### src/rtl/serial_subtractor.sv
// Bit-serial W-bit subtractor (diff = a - b, LSB first) with a gate-level full-subtractor cell.
// Optional signed overflow flag o_ovf is built when SUB_SIGNED_OVF_EN is defined.

module my_xor (
    input  logic i_a,
    input  logic i_b,
    output logic o_y
);
    assign o_y = i_a ^ i_b;
endmodule

module my_and (
    input  logic i_a,
    input  logic i_b,
    output logic o_y
);
    assign o_y = i_a & i_b;
endmodule

module my_or (
    input  logic i_a,
    input  logic i_b,
    output logic o_y
);
    assign o_y = i_a | i_b;
endmodule

module my_nor (
    input  logic i_a,
    input  logic i_b,
    output logic o_y
);
    assign o_y = ~(i_a | i_b);
endmodule

module full_sub_cell (
    input  logic i_x,
    input  logic i_y,
    input  logic i_bin,
    output logic o_d,
    output logic o_bout
);
    logic w_xy;
    logic w_nx;
    logic w_nx_y;
    logic w_nx_bin;
    logic w_y_bin;
    logic w_or0;

    my_xor u_xor0 (.i_a(i_x),  .i_b(i_y),   .o_y(w_xy));
    my_xor u_xor1 (.i_a(w_xy), .i_b(i_bin), .o_y(o_d));

    // NOR with both inputs tied acts as the inverter for ~x
    my_nor u_inv  (.i_a(i_x),  .i_b(i_x),   .o_y(w_nx));
    my_and u_and0 (.i_a(w_nx), .i_b(i_y),   .o_y(w_nx_y));
    my_and u_and1 (.i_a(w_nx), .i_b(i_bin), .o_y(w_nx_bin));
    my_and u_and2 (.i_a(i_y),  .i_b(i_bin), .o_y(w_y_bin));
    my_or  u_or0  (.i_a(w_nx_y), .i_b(w_nx_bin), .o_y(w_or0));
    my_or  u_or1  (.i_a(w_or0),  .i_b(w_y_bin),  .o_y(o_bout));
endmodule

module serial_subtractor #(
    parameter  int W  = 8,
    localparam int CW = $clog2(W + 1)
) (
    input  logic         clk,
    input  logic         rst,
    input  logic         i_start,
    input  logic [W-1:0] i_a,
    input  logic [W-1:0] i_b,
    output logic         o_busy,
    output logic         o_done,
    output logic [W-1:0] o_diff,
    output logic         o_borrow_out
`ifdef SUB_SIGNED_OVF_EN
    ,
    output logic         o_ovf
`endif
);
    typedef enum logic {
        S_IDLE  = 1'b0,
        S_SHIFT = 1'b1
    } state_t;

    localparam logic [CW-1:0] LP_LAST = CW'(W - 1);

    state_t         r_state;
    logic [W-1:0]   r_sa;
    logic [W-1:0]   r_sb;
    logic [W-1:0]   r_acc;
    logic [CW-1:0]  r_cnt;
    logic           r_bin;
    logic           r_busy;
    logic           r_done;
    logic [W-1:0]   r_diff;
    logic           r_borrow;
`ifdef SUB_SIGNED_OVF_EN
    logic           r_a_msb;
    logic           r_b_msb;
    logic           r_ovf;
`endif

    logic           w_d;
    logic           w_bnext;
    logic [W-1:0]   w_acc_next;

    full_sub_cell u_cell (
        .i_x    (r_sa[0]),
        .i_y    (r_sb[0]),
        .i_bin  (r_bin),
        .o_d    (w_d),
        .o_bout (w_bnext)
    );

    // Shift-right-with-insert written this way so W=1 needs no special slice
    always_comb begin
        w_acc_next        = r_acc >> 1;
        w_acc_next[W-1]   = w_d;
    end

    always_ff @(posedge clk) begin
        if (rst) begin
            r_state  <= S_IDLE;
            r_sa     <= '0;
            r_sb     <= '0;
            r_acc    <= '0;
            r_cnt    <= '0;
            r_bin    <= 1'b0;
            r_busy   <= 1'b0;
            r_done   <= 1'b0;
            r_diff   <= '0;
            r_borrow <= 1'b0;
`ifdef SUB_SIGNED_OVF_EN
            r_a_msb  <= 1'b0;
            r_b_msb  <= 1'b0;
            r_ovf    <= 1'b0;
`endif
        end else begin
            case (r_state)
                S_IDLE: begin
                    r_done <= 1'b0;
                    if (i_start) begin
                        r_sa    <= i_a;
                        r_sb    <= i_b;
                        r_acc   <= '0;
                        r_bin   <= 1'b0;
                        r_cnt   <= '0;
                        r_busy  <= 1'b1;
                        r_state <= S_SHIFT;
`ifdef SUB_SIGNED_OVF_EN
                        r_a_msb <= i_a[W-1];
                        r_b_msb <= i_b[W-1];
`endif
                    end
                end
                S_SHIFT: begin
                    r_sa  <= r_sa >> 1;
                    r_sb  <= r_sb >> 1;
                    r_acc <= w_acc_next;
                    r_bin <= w_bnext;
                    r_cnt <= r_cnt + CW'(1);
                    if (r_cnt == LP_LAST) begin
                        r_diff   <= w_acc_next;
                        r_borrow <= w_bnext;
                        r_done   <= 1'b1;
                        r_busy   <= 1'b0;
                        r_state  <= S_IDLE;
`ifdef SUB_SIGNED_OVF_EN
                        // w_d is the result sign bit on this final edge
                        r_ovf    <= (r_a_msb ^ r_b_msb) & (r_a_msb ^ w_d);
`endif
                    end
                end
                default: r_state <= S_IDLE;
            endcase
        end
    end

    assign o_busy       = r_busy;
    assign o_done       = r_done;
    assign o_diff       = r_diff;
    assign o_borrow_out = r_borrow;
`ifdef SUB_SIGNED_OVF_EN
    assign o_ovf        = r_ovf;
`endif

endmodule

### config.mk
export PLATFORM = asap7
export DESIGN_NAME = serial_subtractor
export DESIGN_NICKNAME = d
export VERILOG_FILES = /design/src/rtl/serial_subtractor.sv
export SDC_FILE = /design/constraint.sdc
export NUM_CORES = 1
export LEC_CHECK = 0
export BUFFER_PORTS_ARGS = -buffer_cell BUFx2_ASAP7_75t_R
export CELL_PAD_IN_SITES_DETAIL_PLACEMENT = 2
export CELL_PAD_IN_SITES_GLOBAL_PLACEMENT = 2
export CORE_MARGIN = 1.5
export CORE_UTILIZATION = 41
export CORNER = TC
export DETAILED_ROUTE_END_ITERATION = 7
export GPL_TIMING_DRIVEN = 0
export PLACE_DENSITY = 0.87
export SLEW_MARGIN = 10
export SYNTH_ARGS = -nofsm -noshare
export SYNTH_HDL_FRONTEND = slang
export SYNTH_SLANG_ARGS = --single-unit
### constraint.sdc
# times in ps, capacitances in fF
create_clock -name clk -period 320 [get_ports clk]
set_input_delay 16 -clock clk [delete_from_list [all_inputs] [get_ports clk]]
set_output_delay 16 -clock clk [all_outputs]
set_load 1 [all_outputs]
# ---- Word level (Yosys, flattened, before mapping)
# Cells that the tools add are included.
dict set report totals {
  elab_cells 43
  ff_bits 41
  input_bits 19
}
dict set report classes {
  muxes 18
  eq_ne 3
  add_sub_neg 1
  bitwise_logic 9
  reduce_logical 2
}
# operator count
set op_table {}
lappend op_table {{$pmux 8 s2} 3}
lappend op_table {{$mux 8} 3}
lappend op_table {{$pmux 1 s2} 4}
lappend op_table {{$pmux 4 s2} 1}
lappend op_table {{$mux 1} 6}
lappend op_table {{$add 4x1->4 const B} 1}
lappend op_table {{$eq 4x3->1 const B} 1}
lappend op_table {{$mux 4} 1}
lappend op_table {{$reduce_and 2->1} 2}
lappend op_table {{$and 1x1->1} 3}
lappend op_table {{$ne 2x1->1 const B} 1}
lappend op_table {{$ne 2x2->1 const B} 1}
lappend op_table {{$not 1->1} 2}
lappend op_table {{$or 1x1->1} 2}
lappend op_table {{$xor 1x1->1} 2}

# ---- Logic depth before layout (Yosys ltp)
# Gate-level depths: netlist (run 1).
dict set report depth {
  word_depth 5
  depth_mapped 5
  ltp_nobuf 4
}

# ---- By module
# A second synthesis (run 1) with hierarchy kept.
dict set report unflattened {
  hier_cells 196
  hier_area_um2 28.518
}
# module area_each_um2 cells_each n_inst seq_area_each_um2
set modules_own_cells {}
lappend modules_own_cells {serial_subtractor 27.235 188 1 11.664}
lappend modules_own_cells {my_and 0.146 1 3 0.000}
lappend modules_own_cells {my_or 0.175 1 2 0.000}
lappend modules_own_cells {my_xor 0.175 1 2 0.000}
lappend modules_own_cells {my_nor 0.146 1 1 0.000}

# ---- Worst setup path before layout (run 1)
# OpenSTA, ideal clock, no wires.
dict set report synth_path {
  kind {reg2reg}
  from {register r_sb[0]}
  to {register r_diff[7], in the netlist o_diff[7]}
  arrival_time_ps 180.8
  stages_incl_launch_ff 5
  setup_time_ps 17.0
  t_required_ps 303.0
  setup_slack_ps 122.1
  synth_period_minus_slack_ps 197.9
  path_buffers 0
  cell_sequence {DFFHQNx1 -> INVx1 -> FAx1 -> AND5x1 -> AO21x2}
}
dict set report synth_between {
  elab_chain_cells 2
}
# item line_no
set synth_rtl {}
lappend synth_rtl {{start, declared} 89} ;# logic [W-1:0] r_sb;
lappend synth_rtl {{start signal, assigned} 144} ;# r_sb <= i_b;
lappend synth_rtl {{start signal, assigned} 158} ;# r_sb <= r_sb >> 1;
lappend synth_rtl {{$xor 1x1->1 (2 in a row)} 9} ;# assign o_y = i_a ^ i_b;
lappend synth_rtl {{net u_cell.o_d} 40} ;# output logic o_d,
lappend synth_rtl {{end signal, assigned} 163} ;# r_diff <= w_acc_next;
lappend synth_rtl {{end, declared} 95} ;# logic [W-1:0] r_diff;
# The timed path passes the listed nets, and every way through them passes these cells.
# A chain may end at the register's enable or synchronous reset.

# ---- Worst setup path after layout (run 1)
# Same ends and word-level chain as after synthesis.

==> results of run 1 <==
## stage by stage
step                      utilization (%)  setup WS (ps)  cell area, um^2  power, mW  hold slack [ps]
after global routing                 51.8           96.9             33.1      0.285             1.05
after floorplan                         -            122             27.6      0.197             37.2
final                                51.8            104             33.1      0.277             2.83
after global placement               49.0            110             31.3      0.205             41.0
after detailed placement             49.0            109             31.3      0.206             41.8
after CTS                            51.8            103             33.1      0.278            0.228
## power groups by stage
stage          Sequential (mW)  Clock, mW  Combinational [mW]
6_report                 0.159     0.0740              0.0447
5_1_grt                  0.159     0.0789              0.0468
4_1_cts                  0.159     0.0749              0.0446
3_5_place_dp             0.165          0              0.0411
3_3_place_gp             0.165          0              0.0405
2_1_floorplan            0.164          0              0.0328
## synthesized netlist by cell type (5+ instances only)
cell type   n  area (um^2)
DFFHQNx1   40         11.7
AOI211x1   23         4.02
NAND2x1    17         1.49
INVx1      15        0.656
OA211x2    15         1.75
OR3x1      11        0.962
AOI21x1    10         1.17
AND4x1      9        0.919
BUFx3       8        0.700
OR2x2       7        0.612
BUFx2       6        0.437
AND3x1      5        0.437
AO21x1      5        0.437
## cell families (layout without fill, tap and decap cells)
group | after synthesis | after routing | synth area share, %
flip-flops | 40 | 40 | 42.2
AO/OA/AOI/OAI | 56 | 56 | 27.8
adder cells (fa/ha/maj) | 1 | 1 | 0.739
buffers and inverters | 36 | 86 | 9.97
XOR/XNOR | 1 | 1 | 0.580
AND/OR/NAND/NOR | 56 | 56 | 18.7
## state kept, by name, summed over array words and instances (netlist names)
register,cells
o_borrow_out,1
o_busy,1
o_diff,8
o_done,1
r_acc,7
r_bin,1
r_cnt,4
r_sa,8
r_sb,8
r_state,1
## how the worst max path moves through the flow
| stage | startpoint | end | cells after the start |
|---|---|---|---|
| floorplan | r_sb[0] | o_diff[7] | 4 |
| global placement | r_sb[0] | o_diff[7] | 4 |
| detailed placement | r_sb[0] | o_diff[7] | 4 |
| CTS | r_sb[0] | o_diff[7] | 4 |
| global route | r_sb[0] | o_diff[7] | 4 |
| finish | r_sb[0] | o_diff[7] | 4 |
## per-layer routing
layer | vias up | share of wire, % | track usage [%] | routed length (um)
M1 | 765 | - | - | -
M2 | 1024 | 43 | 13.5 | 264
M3 | 68 | 47 | 12.4 | 287
M4 | 20 | 5.1 | 1.99 | 31
M5 | 0 | 4.3 | 2.39 | 26
M6 | 0 | 0 | 0 | 0
M7 | - | 0 | 0 | 0
## final cells by class
class                   count  area (um^2)  share of cell area (%)
multi-input cells         114         13.2                    40.0
flip-flops and latches     40         11.7                    35.3
repair buffers             43         3.13                    9.48
plain buffers              19         1.98                    6.00
well taps                  58         1.69                    5.12
inverters                  17        0.773                    2.34
clock buffers               7        0.598                    1.81
## worst max-delay path: stages, from the launching register on
cell and delay [ps]:
DFFHQNx1 60, INVx1 20, FAx1 58, AND5x1 49, AO21x2 18
==> results.toml, run 1 <==
[cells_and_area]
layout.cells.most_common_list = "BUFx2, DFFHQNx1, AOI211x1"
final_nets = 260
area.growth.synth_to_final_pct = 19.6
antenna-diode-count = 0
mostFrequentLayoutCell = "BUFx2"
drive_gt1_share_pct = 40.4
fin_cells = 298
num-fill-cells = 422

[worst_setup_path]
required_ps = 362
reg2reg_slack_ps = 104
r2r_cells = 4
arrival_ps = 258
critical_path.max_fanout = 2
criticalPathCategory = "flip-flop to flip-flop"
reg2reg_to = "o_diff[7]"
cp-end-kind = "flip-flop"
cp-start-kind = "flip-flop"
crit-reg2reg-launch = "r_sb[0]"

[power_and_ir_drop]
peakVddDrop_mv = 1.99
p_switching_mw = 0.0743
power_density_mw_per_mm2 = 8390
swShare_pct = 26.8
p_seq_share_pct = 57.2
power_leakage_nw = 26.6
combPwrFrac_pct = 16.1
p_int_mw = 0.203
clkPwrFrac_pct = 26.7

[synthesis]
synthArstFlopShare_pct = 0
yosys_warnings = 1
yosysSeqAreaShare_pct = 42.2
yosys_register_bits = 40
yosysUniqueCellTypes = 24
synth_ff_type = "DFFHQNx1"
syn_area_per_cell_um2 = 0.145
netlist_area_um2 = 27.6
syn-num-nets = 210
synthesis.instances = 190

[grt]
grt_pass1_wl_um = 972
grt_pass1_vias = 1972
grt_overflow = 0
grt_usage_pct = 6.22
grt_start_max_net_pins = 12

[clock_tree]
clk_pin_slew_ps = 37
root_buffer = "BUFx2"
postCtsSetupRepairBufs = 0
cts_buffers = 5
clock_latency_ps = 53
htree_levels = 2
cts.sinks = 40
ctsHoldBuffers = 16
cts_resized = 0
cts_tree = "done"
cts_buffer_depth = 2

[floorplan]
start_util_pct = 43.3
rows = 29
dieArea_um2 = 126
die_h_um = 11.2
fp.coreArea_um2 = 63.8
die_width_um = 11.2
io_pins = 30

[timing]
finalSetupViolations = 0
fin_crit_sh_pct = 67.5
fin_tns_setup_ps = 0
hold_viol = 0
drv_slew = 0
worstMarginPinSlew_ps = 66.2
timing.slew.headroom_pct = 79.3
rsz0062_at_grt = "false"
min_period_ps = 216
skew_ps = 4.70
max_freq_ghz = 4.63

[detailed_routing]
drt_iter0_markers = 42
firstDrtPassIters = 3
vias = 1877
drtAntennaViolNets = 0
wirelength_um = 609
routedWlPerCell_um = 2.04
vias_per_cell = 6.30
drc = 0

[run_status]
status = "completed"

[run]
drv_cap = 0

[placement]
hpwl_um = 417
port_buffers = 27
gp_congestion = 0.509
dp_cells = 275

[worst_hold_path]
hold_depth = 4
hold_class = "input port to flip-flop"
min_from = "i_a[2]"
min_delay_worst_endpoint = "r_sa[2]"
(Power assumes the default switching activity.)
==> inputs of run 2 (changes only) <==
--- a/config.mk
+++ b/config.mk
@@ -9,11 +9,11 @@
 export CELL_PAD_IN_SITES_DETAIL_PLACEMENT = 2
 export CELL_PAD_IN_SITES_GLOBAL_PLACEMENT = 2
 export CORE_MARGIN = 1.5
-export CORE_UTILIZATION = 41
+export CORE_UTILIZATION = 35
 export CORNER = TC
 export DETAILED_ROUTE_END_ITERATION = 7
 export GPL_TIMING_DRIVEN = 0
-export PLACE_DENSITY = 0.87
+export PLACE_DENSITY = 0.79
 export SLEW_MARGIN = 10
 export SYNTH_ARGS = -nofsm -noshare
 export SYNTH_HDL_FRONTEND = slang
==> constraint.sdc (replaced) <==
# times in ps, capacitances in fF
create_clock -name clk -period 190 [get_ports clk]
set_input_delay 9.5 -clock clk [delete_from_list [all_inputs] [get_ports clk]]
set_output_delay 9.5 -clock clk [all_outputs]
set_load 1 [all_outputs]
==> results.toml, run 2 (synthesized netlist as in run 1, its figures left out) <==
[run_status]
status = "complete, but fails checks"
violations = "setup timing"

[detailed_routing]
routedWlPerCell_um = 1.91
drc = 0
drt_iter0_markers = 6
dr_wl_m3_um = 288
drtAntennaViolNets = 0
vias = 1950
routed-wl-m4_um = 30
wl_m2_um = 271
vias_per_cell = 6.09
firstDrtPassIters = 2
wirelength_um = 610

[placement]
place_ws_ps = -23.7
hpwl_um = 404
placed_area_um2 = 31.5
port_buffers = 27
dp_cells = 281
gp_congestion = 0.511

[power_and_ir_drop]
peakVddDrop_mv = 3.52
power_density_mw_per_mm2 = 13800
combPwrFrac_pct = 17.7
p_switching_mw = 0.133
swShare_pct = 27.4
p_seq_share_pct = 54.9
p_int_mw = 0.352
power_leakage_nw = 30.0
power_mw = 0.485
clkPwrFrac_pct = 27.4

[floorplan]
dieArea_um2 = 141
rows = 32
start_util_pct = 36.1
die_width_um = 11.9
fp.coreArea_um2 = 76.5
io_pins = 30
die_h_um = 11.9

[cells_and_area]
multiInputGateArea_um2 = 13.2
drive_gt1_share_pct = 45.7
mostFrequentLayoutCell = "BUFx2"
area.growth.synth_to_final_pct = 27.1
fin_cells = 320
fin_area_um2 = 35.1
num-fill-cells = 479
register_area_um2 = 11.7
antenna-diode-count = 0
layout.cells.most_common_list = "BUFx2, DFFHQNx1, AOI211x1"
final_nets = 275
final_util_pct = 45.9

[worst_setup_path]
reg2reg_slack_ps = -16
r2r_cells = 4
criticalPathCategory = "flip-flop to flip-flop"
crit-reg2reg-launch = "r_sb[0]"
required_ps = 235
critical_path.max_fanout = 2
arrival_ps = 251
reg2reg_to = "o_diff[7]"
cp-start-kind = "flip-flop"
cp-end-kind = "flip-flop"

[clock_tree]
htree_levels = 2
cts_tree = "done"
root_buffer = "BUFx2"
cts_buffers = 5
clock_latency_ps = 55
clk_pin_slew_ps = 41
cts.sinks = 40
cts_buffer_depth = 2

[timing]
max_freq_ghz = 4.86
drv_slew = 0
skew_ps = 5.68
finalSetupViolations = 10
rsz0062_at_grt = "true"
min_period_ps = 206
hold_viol = 0
fin_crit_sh_pct = 108
setup_ws_ps = -15.7
timing.slew.headroom_pct = 79.6
worstMarginPinSlew_ps = 65.2

[grt]
grt_pass1_wl_um = 962
grt_overflow = 0
grt_pass1_vias = 2028
grt_start_max_net_pins = 13
grt_usage_pct = 5.41

[worst_hold_path]
min_delay_worst_endpoint = "r_sa[7]"
min_from = "i_a[7]"
hold_depth = 4
hold_class = "input port to flip-flop"

[run]
drv_cap = 0
-- run 2: cell count changes in the layout (fill, tap and decap cells not counted), sizes merged --
cell / before / now
BUF: 69 / 84
INV: 17 / 18
-- run 2: how the worst max path moves through the flow --
stage | startpoint | endpoint | slack, ps | depth (start not counted)
2_1_floorplan | r_sb[0] | o_diff[7] | -7 | 4
3_3_place_gp | r_sb[0] | o_diff[7] | -22 | 4
3_5_place_dp | r_sb[0] | o_diff[7] | -24 | 4
4_1_cts | r_sb[0] | o_diff[7] | -22 | 4
5_1_grt | r_sb[0] | o_diff[7] | -24 | 4
6_report | r_sb[0] | o_diff[7] | -16 | 4
-- run 2: area by class of cell --
| cell class | count | share of cell area [%] |
|---|---|---|
| Timing Repair Buffer | 58 | 12.6 |
| Tap cell | 64 | 5.32 |
| Inverter | 17 | 2.33 |
| Sequential cell | 40 | 33.3 |
| Buffer | 19 | 6.98 |
| Clock buffer | 7 | 1.70 |
| Clock inverter | 1 | 0.208 |
| Multi-Input combinational cell | 114 | 37.6 |
-- run 2: power groups by stage --
| stage | combinational, mW | clock [mW] | sequential (mW) |
|---|---|---|---|
| after floorplan | 0.0553 | 0 | 0.277 |
| after global placement | 0.0685 | 0 | 0.278 |
| after detailed placement | 0.0691 | 0 | 0.278 |
| after CTS | 0.0807 | 0.135 | 0.266 |
| after global routing | 0.0899 | 0.141 | 0.267 |
| final | 0.0858 | 0.133 | 0.266 |
-- run 2: what timing repair did --
| item | in CTS | in global routing |
|---|---|---|
| cloned | 0 | 1 |
| setup buffers | 4 | 4 |
| pin swaps | 2 | 1 |
| hold endpoints to repair | 21 | 0 |
| setup endpoints to repair | 13 | 17 |
| hold buffers | 22 | 0 |
| resized for setup | 2 | 10 |
-- run 2: critical path, stage by stage (launching register included) --
cell and delay, ps:
DFFHQNx1 65, INVx2 14, FAx1 52, AND5x1 46
AO21x2 18
-- run 2: metrics by stage --
step	hold slack, ps	TNS (ps)
after floorplan	30.7	-7.29
after global placement	35.3	-98.0
after detailed placement	34.8	-114
after CTS	0.406	-33.2
after global routing	0.507	-94.9
final	2.25	-40.1
-- run 2: metal layers --
metal / vias to the layer above / GRT usage (%) / part of all wire, %
M6: 0 / 0 / 0
M7: - / 0 / 0
M5: 0 / 1.78 / 3.1
M1: 796 / - / -
M4: 20 / 1.50 / 4.9
M2: 1080 / 12.4 / 44
M3: 54 / 10.7 / 47
==> inputs of run 3 (changes only) <==
--- a/config.mk
+++ b/config.mk
@@ -13,7 +13,7 @@
 export CORNER = TC
 export DETAILED_ROUTE_END_ITERATION = 7
 export GPL_TIMING_DRIVEN = 0
-export PLACE_DENSITY = 0.79
+export PLACE_DENSITY_LB_ADDON = 0.1
 export SLEW_MARGIN = 10
 export SYNTH_ARGS = -nofsm -noshare
 export SYNTH_HDL_FRONTEND = slang
==> results.toml, run 3 (synthesized netlist as in run 1, its figures left out) <==
[run_status]
status = "complete, but fails checks"
violations = "setup timing"

[worst_setup_path]
arrival_ps = 244
cp-start-kind = "flip-flop"
cp-end-kind = "flip-flop"
cp_cell_sequence = "INVx2, FAx1, AND5x1, AO21x2"
critical_path.max_fanout = 2
path_delay_family = "flip-flops"
cp_slowest_cell = "DFFHQNx1"
critPathMaxStageDelay_ps = 62
required_ps = 233
criticalPathCategory = "flip-flop to flip-flop"
cp_num_buf_inv = 1

[cells_and_area]
final_util_pct = 46.1
final_nets = 277
drive_gt1_share_pct = 46.5
num-fill-cells = 481
area.growth.synth_to_final_pct = 27.7
layout.cells.most_common_list = "BUFx2, DFFHQNx1, AOI211x1"
antenna-diode-count = 0
mostFrequentLayoutCell = "BUFx2"
fin_cells = 322

[worst_hold_path]
hold_class = "input port to flip-flop"

[placement]
dp_cells = 281
hpwl_um = 452
gp_congestion = 0.520
port_buffers = 27

[grt]
grt_usage_pct = 5.72
grt_start_max_net_pins = 12
grt_overflow = 0
grt_pass1_vias = 2123
grt_pass1_wl_mm = 1.02

[clock_tree]
root_buffer = "BUFx2"
cts_buffers = 5
clock_latency_ps = 54
clk_pin_slew_ps = 35
htree_levels = 2
cts_tree = "done"
cts_buffer_depth = 2
cts.sinks = 40

[detailed_routing]
drtAntennaViolNets = 0
routed-wl-m4_um = 31
firstDrtPassIters = 2
dr_wl_m3_um = 343
drt_iter0_markers = 62
drc = 0
wirelength_um = 637
vias_per_cell = 6.14
vias = 1977
wl_m2_um = 241
routedWlPerCell_um = 1.98

[timing]
max_freq_ghz = 4.96
rsz0062_at_grt = "true"
skew_ps = 4.52
timing.slew.headroom_pct = 79.8
min_period_ps = 202
fin_tns_setup_ps = -29.4
drv_slew = 0
hold_viol = 0
whs_ps = 2.02
finalSetupViolations = 10
fin_crit_sh_pct = 106
setup_ws_ps = -11.6
worstMarginPinSlew_ps = 64.6

[run]
drv_cap = 0

[power_and_ir_drop]
power_leakage_nw = 30.2
power_density_mw_per_mm2 = 13600
peakVddDrop_mv = 2.41

[floorplan]
start_util_pct = 36.1
fp.coreArea_um2 = 76.5
rows = 32
dieArea_um2 = 141
io_pins = 30
die_h_um = 11.9
die_width_um = 11.9
-- run 3: what timing repair did --
item | in CTS | in global routing
cloned | 0 | 1
resized for setup | 3 | 12
endpoints found under the setup margin | 13 | 20
setup buffers | 6 | 3
hold buffers | 23 | 0
pin swaps | 5 | 3
endpoints found under the hold margin | 21 | 0
-- run 3: through the flow --
step / cell area, um^2 / setup WS (ps) / total power, mW
finish: 35.3 / -11.6 / 0.480
floorplan: 27.6 / -7.29 / 0.332
global route: 35.3 / -19.5 / 0.495
detailed placement: 31.5 / -20.1 / 0.348
global placement: 31.5 / -18.5 / 0.346
CTS: 34.4 / -16.0 / 0.477
-- run 3: area by class of cell --
cell class	instances	area [um^2]	share of cell area [%]
Clock buffer	8	0.627	1.78
Sequential cell	40	11.7	33.1
Buffer	19	2.46	6.99
Multi-Input combinational cell	114	13.3	37.6
Inverter	17	0.816	2.32
Timing Repair Buffer	60	4.55	12.9
Tap cell	64	1.87	5.29
-- run 3: path summary, 6_finish.rpt --
| path | start | to | slack, ps | depth (start not counted) |
|---|---|---|---|---|
| worst max-delay path | r_sb[0] | o_diff[7] | -12 | 4 |
| worst min-delay path | i_b[7] | r_sb[7] | 2 | 4 |
| worst max register to register | r_sb[0] | o_diff[7] | -12 | 4 |
| worst min register to register | r_sb[1] | r_sb[0] | 57 | 1 |
-- run 3: routing by layer --
layer  vias up  share of wire (%)  global-route usage [%]
M2        1103                 38                    11.0
M3          52                 54                    12.9
M6           0                  0                       0
M7           -                  0                       0
M1         800                  -                       -
M4          22                4.9                    1.96
M5           0                3.3                    1.69
-- run 3: tightest hold or removal path: cells and delay by family --
family / cells / cell delay, ps
AO/OA/AOI/OAI: 1 / 18
buffers and inverters: 2 / 31
AND/OR/NAND/NOR: 1 / 16
-- run 3: power by group --
group          internal [mW]  leakage (nW)  switching [mW]  total [mW]
Sequential             0.259          8.95         0.00733       0.267
Clock                 0.0466         0.614          0.0792       0.126
Combinational         0.0453          20.6          0.0417      0.0871
